### src/rtl/mips_state_dumper.sv
// mips_state_dumper: on start, freezes the MIPS core and streams every
// register-file entry, then every data-memory word, over a valid/ready port.
//
// Optional feature macro: DUMP_CHECKSUM_EN. When defined, a 32-bit running
// sum of all dumped words is appended as a final word (out_src=2).
//
// Ports:
//   clk, reset (async, active-low)   clock / reset shared with the core
//   start                            dump request (sampled in IDLE only)
//   hold_cpu, busy, done             core freeze, activity flag, done pulse
//   rf_addr / rf_data                register-file debug read port
//   dm_addr / dm_data                data-memory debug read port
//   out_valid/out_ready/out_data     word stream toward debug bridge
//   out_src, out_last                word source (0 reg,1 mem,2 sum), final flag
module mips_state_dumper #(
  parameter int NUM_REGS   = 32,
  parameter int DMEM_WORDS = 64,
  parameter int DMEM_AW    = 6
) (
  input  logic               clk,
  input  logic               reset,
  input  logic               start,
  output logic               hold_cpu,
  output logic               busy,
  output logic               done,
  output logic [4:0]         rf_addr,
  input  logic [31:0]        rf_data,
  output logic [DMEM_AW-1:0] dm_addr,
  input  logic [31:0]        dm_data,
  output logic               out_valid,
  input  logic               out_ready,
  output logic [31:0]        out_data,
  output logic [1:0]         out_src,
  output logic               out_last
);

  // idx must cover both the register index and the memory word address
  localparam int IW = ((DMEM_AW > 5) ? DMEM_AW : 5) + 1;
  localparam logic [IW-1:0] REG_LAST = IW'(NUM_REGS - 1);
  localparam logic [IW-1:0] MEM_LAST = IW'(DMEM_WORDS - 1);

`ifdef DUMP_CHECKSUM_EN
  typedef enum logic [2:0] {S_IDLE, S_REG, S_MEM, S_SUM, S_DONE} state_t;
  logic [31:0] acc;
`else
  typedef enum logic [2:0] {S_IDLE, S_REG, S_MEM, S_DONE} state_t;
`endif

  state_t        state;
  logic [IW-1:0] idx;
  logic          slot_free;

  // Output register can be refilled when empty or being drained this cycle
  assign slot_free = !out_valid || out_ready;

  assign rf_addr = (state == S_REG) ? idx[4:0] : 5'd0;
  assign dm_addr = (state == S_MEM) ? idx[DMEM_AW-1:0] : '0;

  always_ff @(posedge clk or negedge reset) begin
    if (!reset) begin
      state     <= S_IDLE;
      idx       <= '0;
      hold_cpu  <= 1'b0;
      busy      <= 1'b0;
      done      <= 1'b0;
      out_valid <= 1'b0;
      out_data  <= '0;
      out_src   <= 2'd0;
      out_last  <= 1'b0;
`ifdef DUMP_CHECKSUM_EN
      acc       <= '0;
`endif
    end else begin
      done <= 1'b0;
      case (state)
        S_IDLE: begin
          if (start) begin
            state    <= S_REG;
            idx      <= '0;
            hold_cpu <= 1'b1;
            busy     <= 1'b1;
`ifdef DUMP_CHECKSUM_EN
            acc      <= '0;
`endif
          end
        end
        S_REG: begin
          if (slot_free) begin
            out_valid <= 1'b1;
            out_data  <= rf_data;
            out_src   <= 2'd0;
            out_last  <= 1'b0;
`ifdef DUMP_CHECKSUM_EN
            acc       <= acc + rf_data;
`endif
            if (idx == REG_LAST) begin
              idx   <= '0;
              state <= S_MEM;
            end else begin
              idx <= idx + IW'(1);
            end
          end
        end
        S_MEM: begin
          if (slot_free) begin
            out_valid <= 1'b1;
            out_data  <= dm_data;
            out_src   <= 2'd1;
`ifdef DUMP_CHECKSUM_EN
            acc       <= acc + dm_data;
`endif
            if (idx == MEM_LAST) begin
              idx <= '0;
`ifdef DUMP_CHECKSUM_EN
              out_last <= 1'b0;   // checksum word follows
              state    <= S_SUM;
`else
              out_last <= 1'b1;
              state    <= S_DONE;
`endif
            end else begin
              out_last <= 1'b0;
              idx      <= idx + IW'(1);
            end
          end
        end
`ifdef DUMP_CHECKSUM_EN
        S_SUM: begin
          if (slot_free) begin
            out_valid <= 1'b1;
            out_data  <= acc;
            out_src   <= 2'd2;
            out_last  <= 1'b1;
            state     <= S_DONE;
          end
        end
`endif
        S_DONE: begin
          // release the core only once the final word has left the block
          if (out_valid && out_ready) begin
            out_valid <= 1'b0;
            done      <= 1'b1;
            hold_cpu  <= 1'b0;
            busy      <= 1'b0;
            state     <= S_IDLE;
          end
        end
        default: state <= S_IDLE;
      endcase
    end
  end

endmodule

### config.mk
export PLATFORM = ihp-sg13g2
export DESIGN_NAME = mips_state_dumper
export DESIGN_NICKNAME = d
export VERILOG_FILES = /design/src/rtl/mips_state_dumper.sv
export SDC_FILE = /design/constraint.sdc
export NUM_CORES = 1
export LEC_CHECK = 0
export BUFFER_PORTS_ARGS = -buffer_cell sg13g2_buf_2
export CORE_ASPECT_RATIO = 0.75
export CORE_UTILIZATION = 49
export DETAILED_ROUTE_END_ITERATION = 10
export HOLD_SLACK_MARGIN = 0.05
export PLACE_DENSITY = 0.93
export SLEW_MARGIN = 20
export SYNTH_ARGS = -nofsm -noshare
export SYNTH_HDL_FRONTEND = slang
export SYNTH_SLANG_ARGS = --single-unit
### constraint.sdc
create_clock -name clk -period 1.4 [get_ports clk]
set_input_delay 0.21 -clock clk [delete_from_list [all_inputs] [get_ports clk]]
set_output_delay 0.21 -clock clk [all_outputs]
set_load 0.005 [all_outputs]
# After elaboration in Yosys (flattened, before gate mapping)
# Index checks and enable logic that the tools add are counted.
# classes
n_addsub	1
eq_ne	12
muxes	32
reduce_logical	14
# op_table
cell	n
32-bit two-way mux	2
32-bit case mux with 2 select lines	1
7-bit two-way mux	5
7-bit case mux with 3 select lines	1
3-bit two-way mux	6
3-bit case mux with 4 select lines	1
3-bit AND reduction	3
1-bit two-way mux	8
2-bit inequality test, second input constant	4
7-bit by 1-bit adder with 7-bit output, second input constant	1
7-bit by 5-bit == test with 1-bit output, second input constant	1
7-bit by 6-bit == test with 1-bit output, second input constant	1
3-bit by 2-bit == test with 1-bit output, second input constant	2
6-bit two-way mux	1
2-bit by 1-bit inequality test with 1-bit output, second input constant	3
1-bit case mux with 2 select lines	3
6-bit AND reduction	1
2-bit nonzero test	3
5-bit two-way mux	1
2-bit two-way mux	2
2-bit case mux with 2 select lines	1
4-bit AND reduction	1
3-bit by 1-bit == test with 1-bit output, second input constant	1
3-bit logical NOT	1
5 further kinds	5
# totals
regBits	48
in_bits	68
out_inout_bits	50
wordCells	67

# Logic depth before layout (Yosys ltp)
# Gate-level depths: netlist of run 1.
# logic_depth
ltp_word	4
mapped_depth	6

# Worst setup path before layout of run 1
# No wires, ideal clock.
# synth_path
path_type	flip-flop to flip-flop
start	register state[1]
end	register out_data[10]
setup_time_ps	122
arrival_time_ps	965
path_slack_ps	313
path_stages_with_launch	7
n_path_buf	2
cell_sequence	dfrbpq_1 -> buf_16 -> nor2b_2 -> nor2_2 -> nor2_2 -> buf_8 -> mux2_1
# synth_between
elab_chain_len	3
elab_cells_between_ends	7
classes_between	eq/ne (4); mux (1); reduce/logical (2)
# synth_lines
element	line_no	source
from (decl)	49	state_t state;
from (signal assigned)	61	state <= S_IDLE;
from (signal assigned)	78	state <= S_REG;
from (signal assigned)	98	state <= S_MEM;
3-bit by 2-bit == test with 1-bit output / 3-bit by 1-bit == test with 1-bit output (equally long branches)	75	case (state)
2-bit inequality test (no source line) / 2-bit nonzero test (equally long branches)	n/a	
3-bit AND reduction (no source line)	n/a	
to (signal assigned)	90	out_data <= rf_data;
to (signal assigned)	107	out_data <= dm_data;
to (decl)	32	output logic [31:0] out_data,
# Several ways; a longest one is shown, not always the timed one.
# A chain may end at the register's enable or synchronous reset.

# Worst setup path in the final report of run 1
# layout_path
start	register state[1]
end	output dm_addr[4]
# layout_between
elab_chain_len	2
# layout_lines
element	line_no	source
3-bit by 2-bit == test with 1-bit output	57	assign dm_addr = (state == S_MEM) ? idx[DMEM_AW-1:0] : '0;
6-bit two-way mux	57	
to (decl)	28	output logic [DMEM_AW-1:0] dm_addr,
# No other way between the ends.

==> flow_summary.toml, run 1 <==
[final_layout]
multi_input_area_sq_um = 1870
register_area_sq_um = 2250
num_antenna_cells = 0
layout-drive-gt1-share_pct = 43.6
area.growth.synth_to_final_pct = 27.2
final_design_area_no_fill_sq_um = 5520
num-nets-final = 398
fin_cells = 330
fill_cells = 419

[timing]
rsz0062_at_grt = "no"
drv_fanout = 0
fin_crit_sh_pct = 92.8
skew_ps = 9.37
fin_tns_setup_ps = 0
hold-worst-slack_ps = 179
drv_slew = 0
timing.final.ws_setup_ps = 100
slew_headroom_pct = 91.3
fmax_mhz = 769
worst_pin_slew_ps = 218
hold_viol = 0
setup_viol_count_final = 0
min_period_ps = 1300

[synth]
synth_seq_cells = 46
muxShareOfSynthArea_pct = 28.0
synth_cells = 195
synth_cell_type_count = 29
synth_area_per_cell_sq_um = 22.3
syn_area_sq_um = 4340
synth_nets = 263
synth_xor_area_share_pct = 1.00
yosysWarnings = 1
synth_comb_area_leader = "multiplexers"
synth-simple-area-share_pct = 9.74
synth_compound_area_share_pct = 4.26
synth-seq-area-share_pct = 51.9

[drt]
wl_metal2_microns = 4760
vias_per_cell = 5.56
drt-initial-drc-count = 71
metal3WireLength_microns = 4260
routed-wl-metal4_microns = 133
route.detailed.drc = 0
route.antenna.remaining_nets = 0
dr.pass1.iters = 4
post_drt_wl_per_cell_microns = 27.7
num_vias = 1834
routed_wl_microns = 9160

[flow_run]
cap_violations = 0

[floorplanning]
tap_cells = 0
ios = 118
dieArea_sq_um = 16700
start_util_pct = 50.6
die_w_microns = 144
die_h_microns = 117
row_count = 21
core_sq_um = 8570

[pwr]
power.density_nw_per_um2 = 973
irDropWorstVdd_uv = 12200
p_leak_nw = 231

[status]
status = "completed"

[hold_path]
min_from = "start"
worstHoldPathType = "primary input to flop"

[clocking]
ctsHoldBuffers = 0
h-tree-depth = 3
clk_latency_ps = 230
clkSinkCount = 46
cts_tree = "done"
clk_pin_slew_ps = 50
clk_path_buf_depth = 2
cts_root_buffer = "buf_4"
numCtsBuffers = 9

[placement]
dp_slack_ps = 108
dp.cells = 319
port_buffers = 116
post_dp_cell_area_sq_um = 5380
routabilityCongestion = 0.567
hpwl_microns = 7680

[global_route]
grt_pass1_wl_microns = 13700
grt_usage_pct = 7.30
antenna_found_initial = 0
grt_pass1_vias = 2001
grt_max_degree = 9
overflow = 0

[setup_path]
cp-start-kind = "flop"
crit_start = "state[1]"
critPathMaxFanout = 7
worstPathArrival_ps = 1090
critPathRequiredTime_ps = 1190
endpoint_kind = "output port"
criticalPathCategory = "flop to output port"
r2r_start = "state[0]"
[placed cells by master (no fill, tap or decap), types with 3 or more instances in the layout]
cell type,count
nand4_1,3
buf_2,128
o21ai_1,9
buf_4,10
a21oi_1,3
dfrbpq_1,46
nor2b_2,3
nor2_2,3
and2_1,10
mux2_1,67
nand2_1,4
nand2b_1,3
nor2_1,5
inv_1,8
and3_1,4
buf_1,6
[cells in the mapped netlist]
cell type | count | area share (%)
buf_4 | 1 | 0.33
a21oi_1 | 3 | 0.63
inv_1 | 6 | 0.75
and3_1 | 4 | 1.2
and2_1 | 10 | 2.1
or3_1 | 1 | 0.29
buf_2 | 3 | 0.63
nand2b_1 | 3 | 0.63
nand3_1 | 2 | 0.42
nor2_1 | 5 | 0.84
xnor2_1 | 2 | 0.67
a221oi_1 | 2 | 0.67
nor2b_2 | 3 | 0.88
xor2_1 | 1 | 0.33
o21ai_1 | 9 | 1.9
buf_1 | 3 | 0.50
tielo | 1 | 0.17
mux2_1 | 67 | 28
buf_16 | 1 | 1.0
nand2_1 | 4 | 0.67
a22oi_1 | 2 | 0.50
a21o_1 | 2 | 0.59
nor3_1 | 2 | 0.42
nor4_1 | 2 | 0.50
and4_1 | 1 | 0.33
nand4_1 | 3 | 0.75
nor2_2 | 3 | 0.75
buf_8 | 3 | 1.6
dfrbpq_1 | 46 | 52
[state kept, by name (all words and copies together), names as in the netlist]
signal	flops
idx	7
out_data	32
busy	1
out_last	1
state	2
out_valid	1
done	1
out_src	1
[report_power, final]
| part | internal (mW) | switching, mW | total (mW) |
|---|---|---|---|
| Sequential | 2.64 | 0.264 | 2.91 |
| Combinational | 1.18 | 0.777 | 1.96 |
| Clock | 0.240 | 0.271 | 0.511 |
| Total | 4.06 | 1.31 | 5.37 |
[worst max-delay path, cell delays in order, from the launching register on]
cell and delay (ps):
dfrbpq_1 230, buf_2 140, nand2b_1 90, buf_2 140, buf_1 110, nor2_1 60
buf_2 80
[cell type report]
class / count / area share, %
tie cells: 1 / 0.131
clock buffers: 9 / 2.37
clock inverters: 2 / 0.197
inverters: 6 / 0.592
repair buffers: 135 / 22.1
flip-flops and latches: 46 / 40.8
multi-input cells: 131 / 33.8
[path summary, 6_finish.rpt]
kind | end | slack (ps) | cells past startpoint
max in group asynchronous | out_data[22] | 850 | 3
setup / recovery | dm_addr[4] | 100 | 6
hold reg to reg | out_data[19] | 320 | 1
hold / removal | idx[5] | 180 | 2
setup reg to reg | out_data[14] | 100 | 6
min in group asynchronous | idx[4] | 230 | 1
[cells by family after synthesis]
| group | Yosys count |
|---|---|
| simple gates | 43 |
| mux | 67 |
| xor+xnor | 3 |
| buf+inv | 17 |
| other cells | 1 |
| flops | 46 |
| compound gates | 18 |
[per-stage QoR]
step | util [%] | total power [mW]
2_1_floorplan | - | 4.22
3_3_place_gp | 62.7 | 4.83
3_5_place_dp | 62.7 | 4.91
4_1_cts | 64.4 | 5.41
5_1_grt | 64.4 | 5.67
6_report | 64.4 | 5.37
[layer usage]
| layer | up-vias | share of wire (%) | track usage (%) |
|---|---|---|---|
| Metal5 | - | 0 | 0 |
| Metal4 | 0 | 1.5 | 0 |
| Metal3 | 35 | 47 | 12.0 |
| Metal2 | 799 | 52 | 17.8 |
| Metal1 | 1000 | - | - |
[what timing repair did]
item                       in CTS  in global routing
gates resized for setup         0                  1
setup endpoints to repair       0                  2
setup buffers                   0                  0
Power figures use the tool's default switching activity.
==> run 2: changes to the inputs <==
CELL_PAD_IN_SITES_DETAIL_PLACEMENT = 0   (was unset)
CELL_PAD_IN_SITES_GLOBAL_PLACEMENT = 1   (was unset)
CORE_UTILIZATION = 35   (was 49)
PLACE_DENSITY = 0.86   (was 0.93)
==> flow_summary.toml, run 2 (synthesis results as in run 1) <==
[setup_path]
worstPathArrival_ps = 1350
endpoint_kind = "flop"
path_common_cell = "nor2_2"
crit_path_cell_trace = "nor2b_2 > nor2_2 > nor2_2 > buf_1 > mux2_1"
criticalPathCategory = "flop to flop"
r2r_start = "state[0]"
critPathMaxFanout = 8
slowest_delay_ps = 250
cp-start-kind = "flop"
crit_start = "state[0]"
slowest_stage = "dfrbpq_1"
critPathRequiredTime_ps = 1510

[timing]
skew_ps = 4.38
rsz0062_at_grt = "no"
setup_viol_count_final = 0
drv_fanout = 0
hold_viol = 0
slew_headroom_pct = 91.3
timing.final.ws_setup_ps = 161
fin_tns_setup_ps = 0
fin_crit_sh_pct = 88.5
worst_pin_slew_ps = 217
fmax_mhz = 807
drv_slew = 0
min_period_ps = 1240

[global_route]
overflow = 0
antenna_found_initial = 0
grt_pass1_wl_microns = 13400
grt_usage_pct = 5.74
grt_max_degree = 9
grt_pass1_vias = 2028

[floorplanning]
ios = 118
dieArea_sq_um = 21500
core_sq_um = 12100
row_count = 25
die_w_microns = 164
die_h_microns = 131
tap_cells = 0
start_util_pct = 35.8

[drt]
route.detailed.drc = 0
num_vias = 1788
vias_per_cell = 5.37
post_drt_wl_per_cell_microns = 27.1
drt-initial-drc-count = 44
route.antenna.remaining_nets = 0
dr.pass1.iters = 3
routed_wl_microns = 9020

[placement]
routabilityCongestion = 0.577
dp.cells = 322
post_dp_cell_area_sq_um = 5390
dp_slack_ps = 115
hpwl_microns = 7640
port_buffers = 116

[clocking]
clk_latency_ps = 230
ctsHoldBuffers = 0
cts_tree = "done"
cts_root_buffer = "buf_4"
clk_path_buf_depth = 2
clk_pin_slew_ps = 40
postCtsSetupBuffers = 0
numCtsBuffers = 9
h-tree-depth = 3
clkSinkCount = 46

[final_layout]
register_area_sq_um = 2250
multi_input_area_sq_um = 1870
area.growth.synth_to_final_pct = 27.6
final_design_area_no_fill_sq_um = 5540
final_common_cell = "buf_2"
fin_cells = 333
fill_cells = 729
largest_registers = "out_data (32), idx (7), state (2)"
top_register = "out_data"
num_antenna_cells = 0
num-nets-final = 401
largest_reg_flops = 32
layout-drive-gt1-share_pct = 40.5
final_cell_mix = "buf_2, mux2_1, dfrbpq_1"

[pwr]
p_total_mw = 5.33
power.density_nw_per_um2 = 962
irDropWorstVdd_uv = 9970
p_leak_nw = 444

[flow_run]
cap_violations = 0

[status]
status = "completed"

[hold_path]
worstHoldPathType = "primary input to flop"
min_from = "start"
## run 2: cell types whose count changed in the layout (fill, tap and decap cells not counted)
cell,change
buf_1,+12
buf_2,-9
buf_8,+1
buf_4,-1
## run 2: metrics by stage
stage,utilization (%),hold WS [ps]
final,45.7,179
after floorplan,-,278
after detailed placement,44.5,291
after CTS,45.7,165
after global placement,44.5,293
after global routing,45.7,160
## run 2: per-layer routing
metal	wire length (microns)	up-vias	track usage [%]
Metal1	-	1006	-
Metal2	4700	778	13.3
Metal3	4310	4	9.91
Metal4	14	0	0
Metal5	0	-	0
## run 2: where the power goes
group	internal, mW	total [mW]	switching [mW]
clock network	0.240	0.503	0.262
registers	2.64	2.90	0.255
logic	1.16	1.93	0.762
total	4.05	5.33	1.28
## run 2: final timing paths
kind                                     end  slack [ps]  depth (start not counted)
worst max-delay path            out_data[27]         160                          5
worst min-delay path                  idx[5]         180                          2
worst max register to register  out_data[27]         160                          5
worst min register to register      out_last         310                          2
max in group asynchronous         out_src[0]         770                          3
min in group asynchronous        out_data[1]         220                          1
## run 2: critical path, delay by kind of cell, from the launching register on
| kind | cells | cell delay [ps] |
|---|---|---|
| flip-flops | 1 | 250 |
| AND/OR/NAND/NOR | 3 | 440 |
| multiplexers | 1 | 200 |
| buffers and inverters | 1 | 230 |
## run 2: repair_timing
item | in CTS | in global routing
resized for setup | 0 | 1
setup endpoints to repair | 0 | 3
endpoints found under the hold margin | 0 | 0
## run 2: final cells by class
type                            instances  area share, %
Clock buffer                            9           2.36
Tie cell                                1          0.131
Inverter                                6          0.590
Multi-Input combinational cell        131           33.7
Timing Repair Buffer                  138           22.3
Clock inverter                          2          0.197
Sequential cell                        46           40.7
==> run 3: changes to the inputs <==
RECOVER_POWER = 50   (was unset)
==> flow_summary.toml, run 3 (synthesis results as in run 1) <==
[status]
status = "completed"

[final_layout]
final_design_area_no_fill_sq_um = 5480
num_antenna_cells = 0
area.growth.synth_to_final_pct = 26.2
layout-drive-gt1-share_pct = 33.0
num-nets-final = 401
register_area_sq_um = 2250
fill_cells = 737
final_cell_mix = "buf_2, mux2_1, dfrbpq_1"
largest_registers = "out_data (32), idx (7), state (2)"
fin_cells = 333
final_common_cell = "buf_2"
largest_reg_flops = 32
multi_input_area_sq_um = 1870
top_register = "out_data"

[floorplanning]
die_h_microns = 131
tap_cells = 0
row_count = 25
core_sq_um = 12100
ios = 118
dieArea_sq_um = 21500
die_w_microns = 164
start_util_pct = 35.8

[global_route]
grt_pass1_wl_microns = 13400
grt_pass1_vias = 2028
grt_usage_pct = 5.74
grt_max_degree = 9
overflow = 0
antenna_found_initial = 0

[setup_path]
r2r-end = "out_data[27]"
endpoint = "out_data[27]"
crit_start = "state[0]"
crit_family = "simple AND/OR/NAND/NOR gates"
cp-start-kind = "flop"
slowest_stage = "dfrbpq_1"
reg2reg_slack_ps = 160
critPathRequiredTime_ps = 1510
r2r_start = "state[0]"
critPathMaxFanout = 8
reg2regPathDepth = 5
cp.depth = 5
endpoint_kind = "flop"
criticalPathCategory = "flop to flop"
worstPathArrival_ps = 1350
crit_path_cell_trace = "nor2b_2 > nor2_2 > nor2_2 > buf_1 > mux2_1"
slowest_delay_ps = 250
cp.buffers_inverters = 1
path_common_cell = "nor2_2"

[clocking]
clk_latency_ps = 230
numCtsBuffers = 9
postCtsSetupBuffers = 0
clk_pin_slew_ps = 50
cts_tree = "done"
h-tree-depth = 3
clkSinkCount = 46
cts_root_buffer = "buf_4"
clk_path_buf_depth = 2

[pwr]
p_total_mw = 5.26
p_leak_nw = 444
power.density_nw_per_um2 = 961
irDropWorstVdd_uv = 5830

[placement]
post_dp_cell_area_sq_um = 5390
dp.cells = 322
port_buffers = 116
hpwl_microns = 7640
routabilityCongestion = 0.577

[timing]
fin_crit_sh_pct = 88.5
setup_viol_count_final = 0
hold_viol = 0
skew_ps = 4.85
drv_fanout = 0
rsz0062_at_grt = "no"
slew_headroom_pct = 91.3
worst_pin_slew_ps = 218
fin_tns_setup_ps = 0
fmax_mhz = 807
drv_slew = 0
min_period_ps = 1240

[drt]
post_drt_wl_per_cell_microns = 27.0
dr.pass1.iters = 4
metal3WireLength_microns = 4330
vias_per_cell = 5.39
drt-initial-drc-count = 59
routed-wl-metal4_microns = 8
wl_metal2_microns = 4670
route.detailed.drc = 0
routed_wl_microns = 9000
num_vias = 1795
route.antenna.remaining_nets = 0

[hold_path]
worstHoldPathType = "primary input to flop"

[flow_run]
cap_violations = 0
==> run 3: cell count changes in the layout (fill, tap and decap cells not counted) <==
cell and change:
buf_1 +25, buf_2 -24, buf_8 -1
==> run 3: layer usage <==
metal | track usage [%] | part of all wire, % | up-vias
Metal1 | - | - | 1006
Metal2 | 13.3 | 52 | 787
Metal3 | 9.91 | 48 | 2
Metal4 | 0 | 0.089 | 0
Metal5 | 0 | 0 | -
==> run 3: what timing repair did <==
action	in CTS	in global routing
hold buffers	0	0
endpoints found under the hold margin	0	0
endpoints found under the setup margin	0	3
resized for setup	0	1
==> run 3: stage by stage <==
step / utilization, % / hold slack (ps) / setup WS (ps)
2_1_floorplan: - / 278 / 313
3_3_place_gp: 44.5 / 293 / 197
3_5_place_dp: 44.5 / 291 / 115
4_1_cts: 45.7 / 165 / 116
5_1_grt: 45.2 / 160 / 6.60
6_report: 45.2 / 178 / 161
==> run 3: cell type report <==
class,instances,share of cell area [%]
Clock buffer,9,2.39
Clock inverter,2,0.199
Inverter,6,0.596
Multi-Input combinational cell,131,34.1
Sequential cell,46,41.2
Tie cell,1,0.133
Timing Repair Buffer,138,21.4
==> run 3: power breakdown <==
group	internal, mW	total [mW]	switching [mW]
Sequential	2.64	2.90	0.255
Combinational	1.10	1.86	0.761
Clock	0.240	0.504	0.263
Total	3.98	5.26	1.28
==> run 3: how the worst min path moves through the flow <==
| stage | startpoint | end | slack (ps) | cells past startpoint |
|---|---|---|---|---|
| after floorplan | out_last | out_last | 280 | 2 |
| after global placement | out_last | out_last | 290 | 2 |
| after CTS | start | idx[5] | 160 | 2 |
| final | start | idx[5] | 180 | 2 |
| after detailed placement | out_last | out_last | 290 | 2 |
| after global routing | start | idx[5] | 160 | 2 |
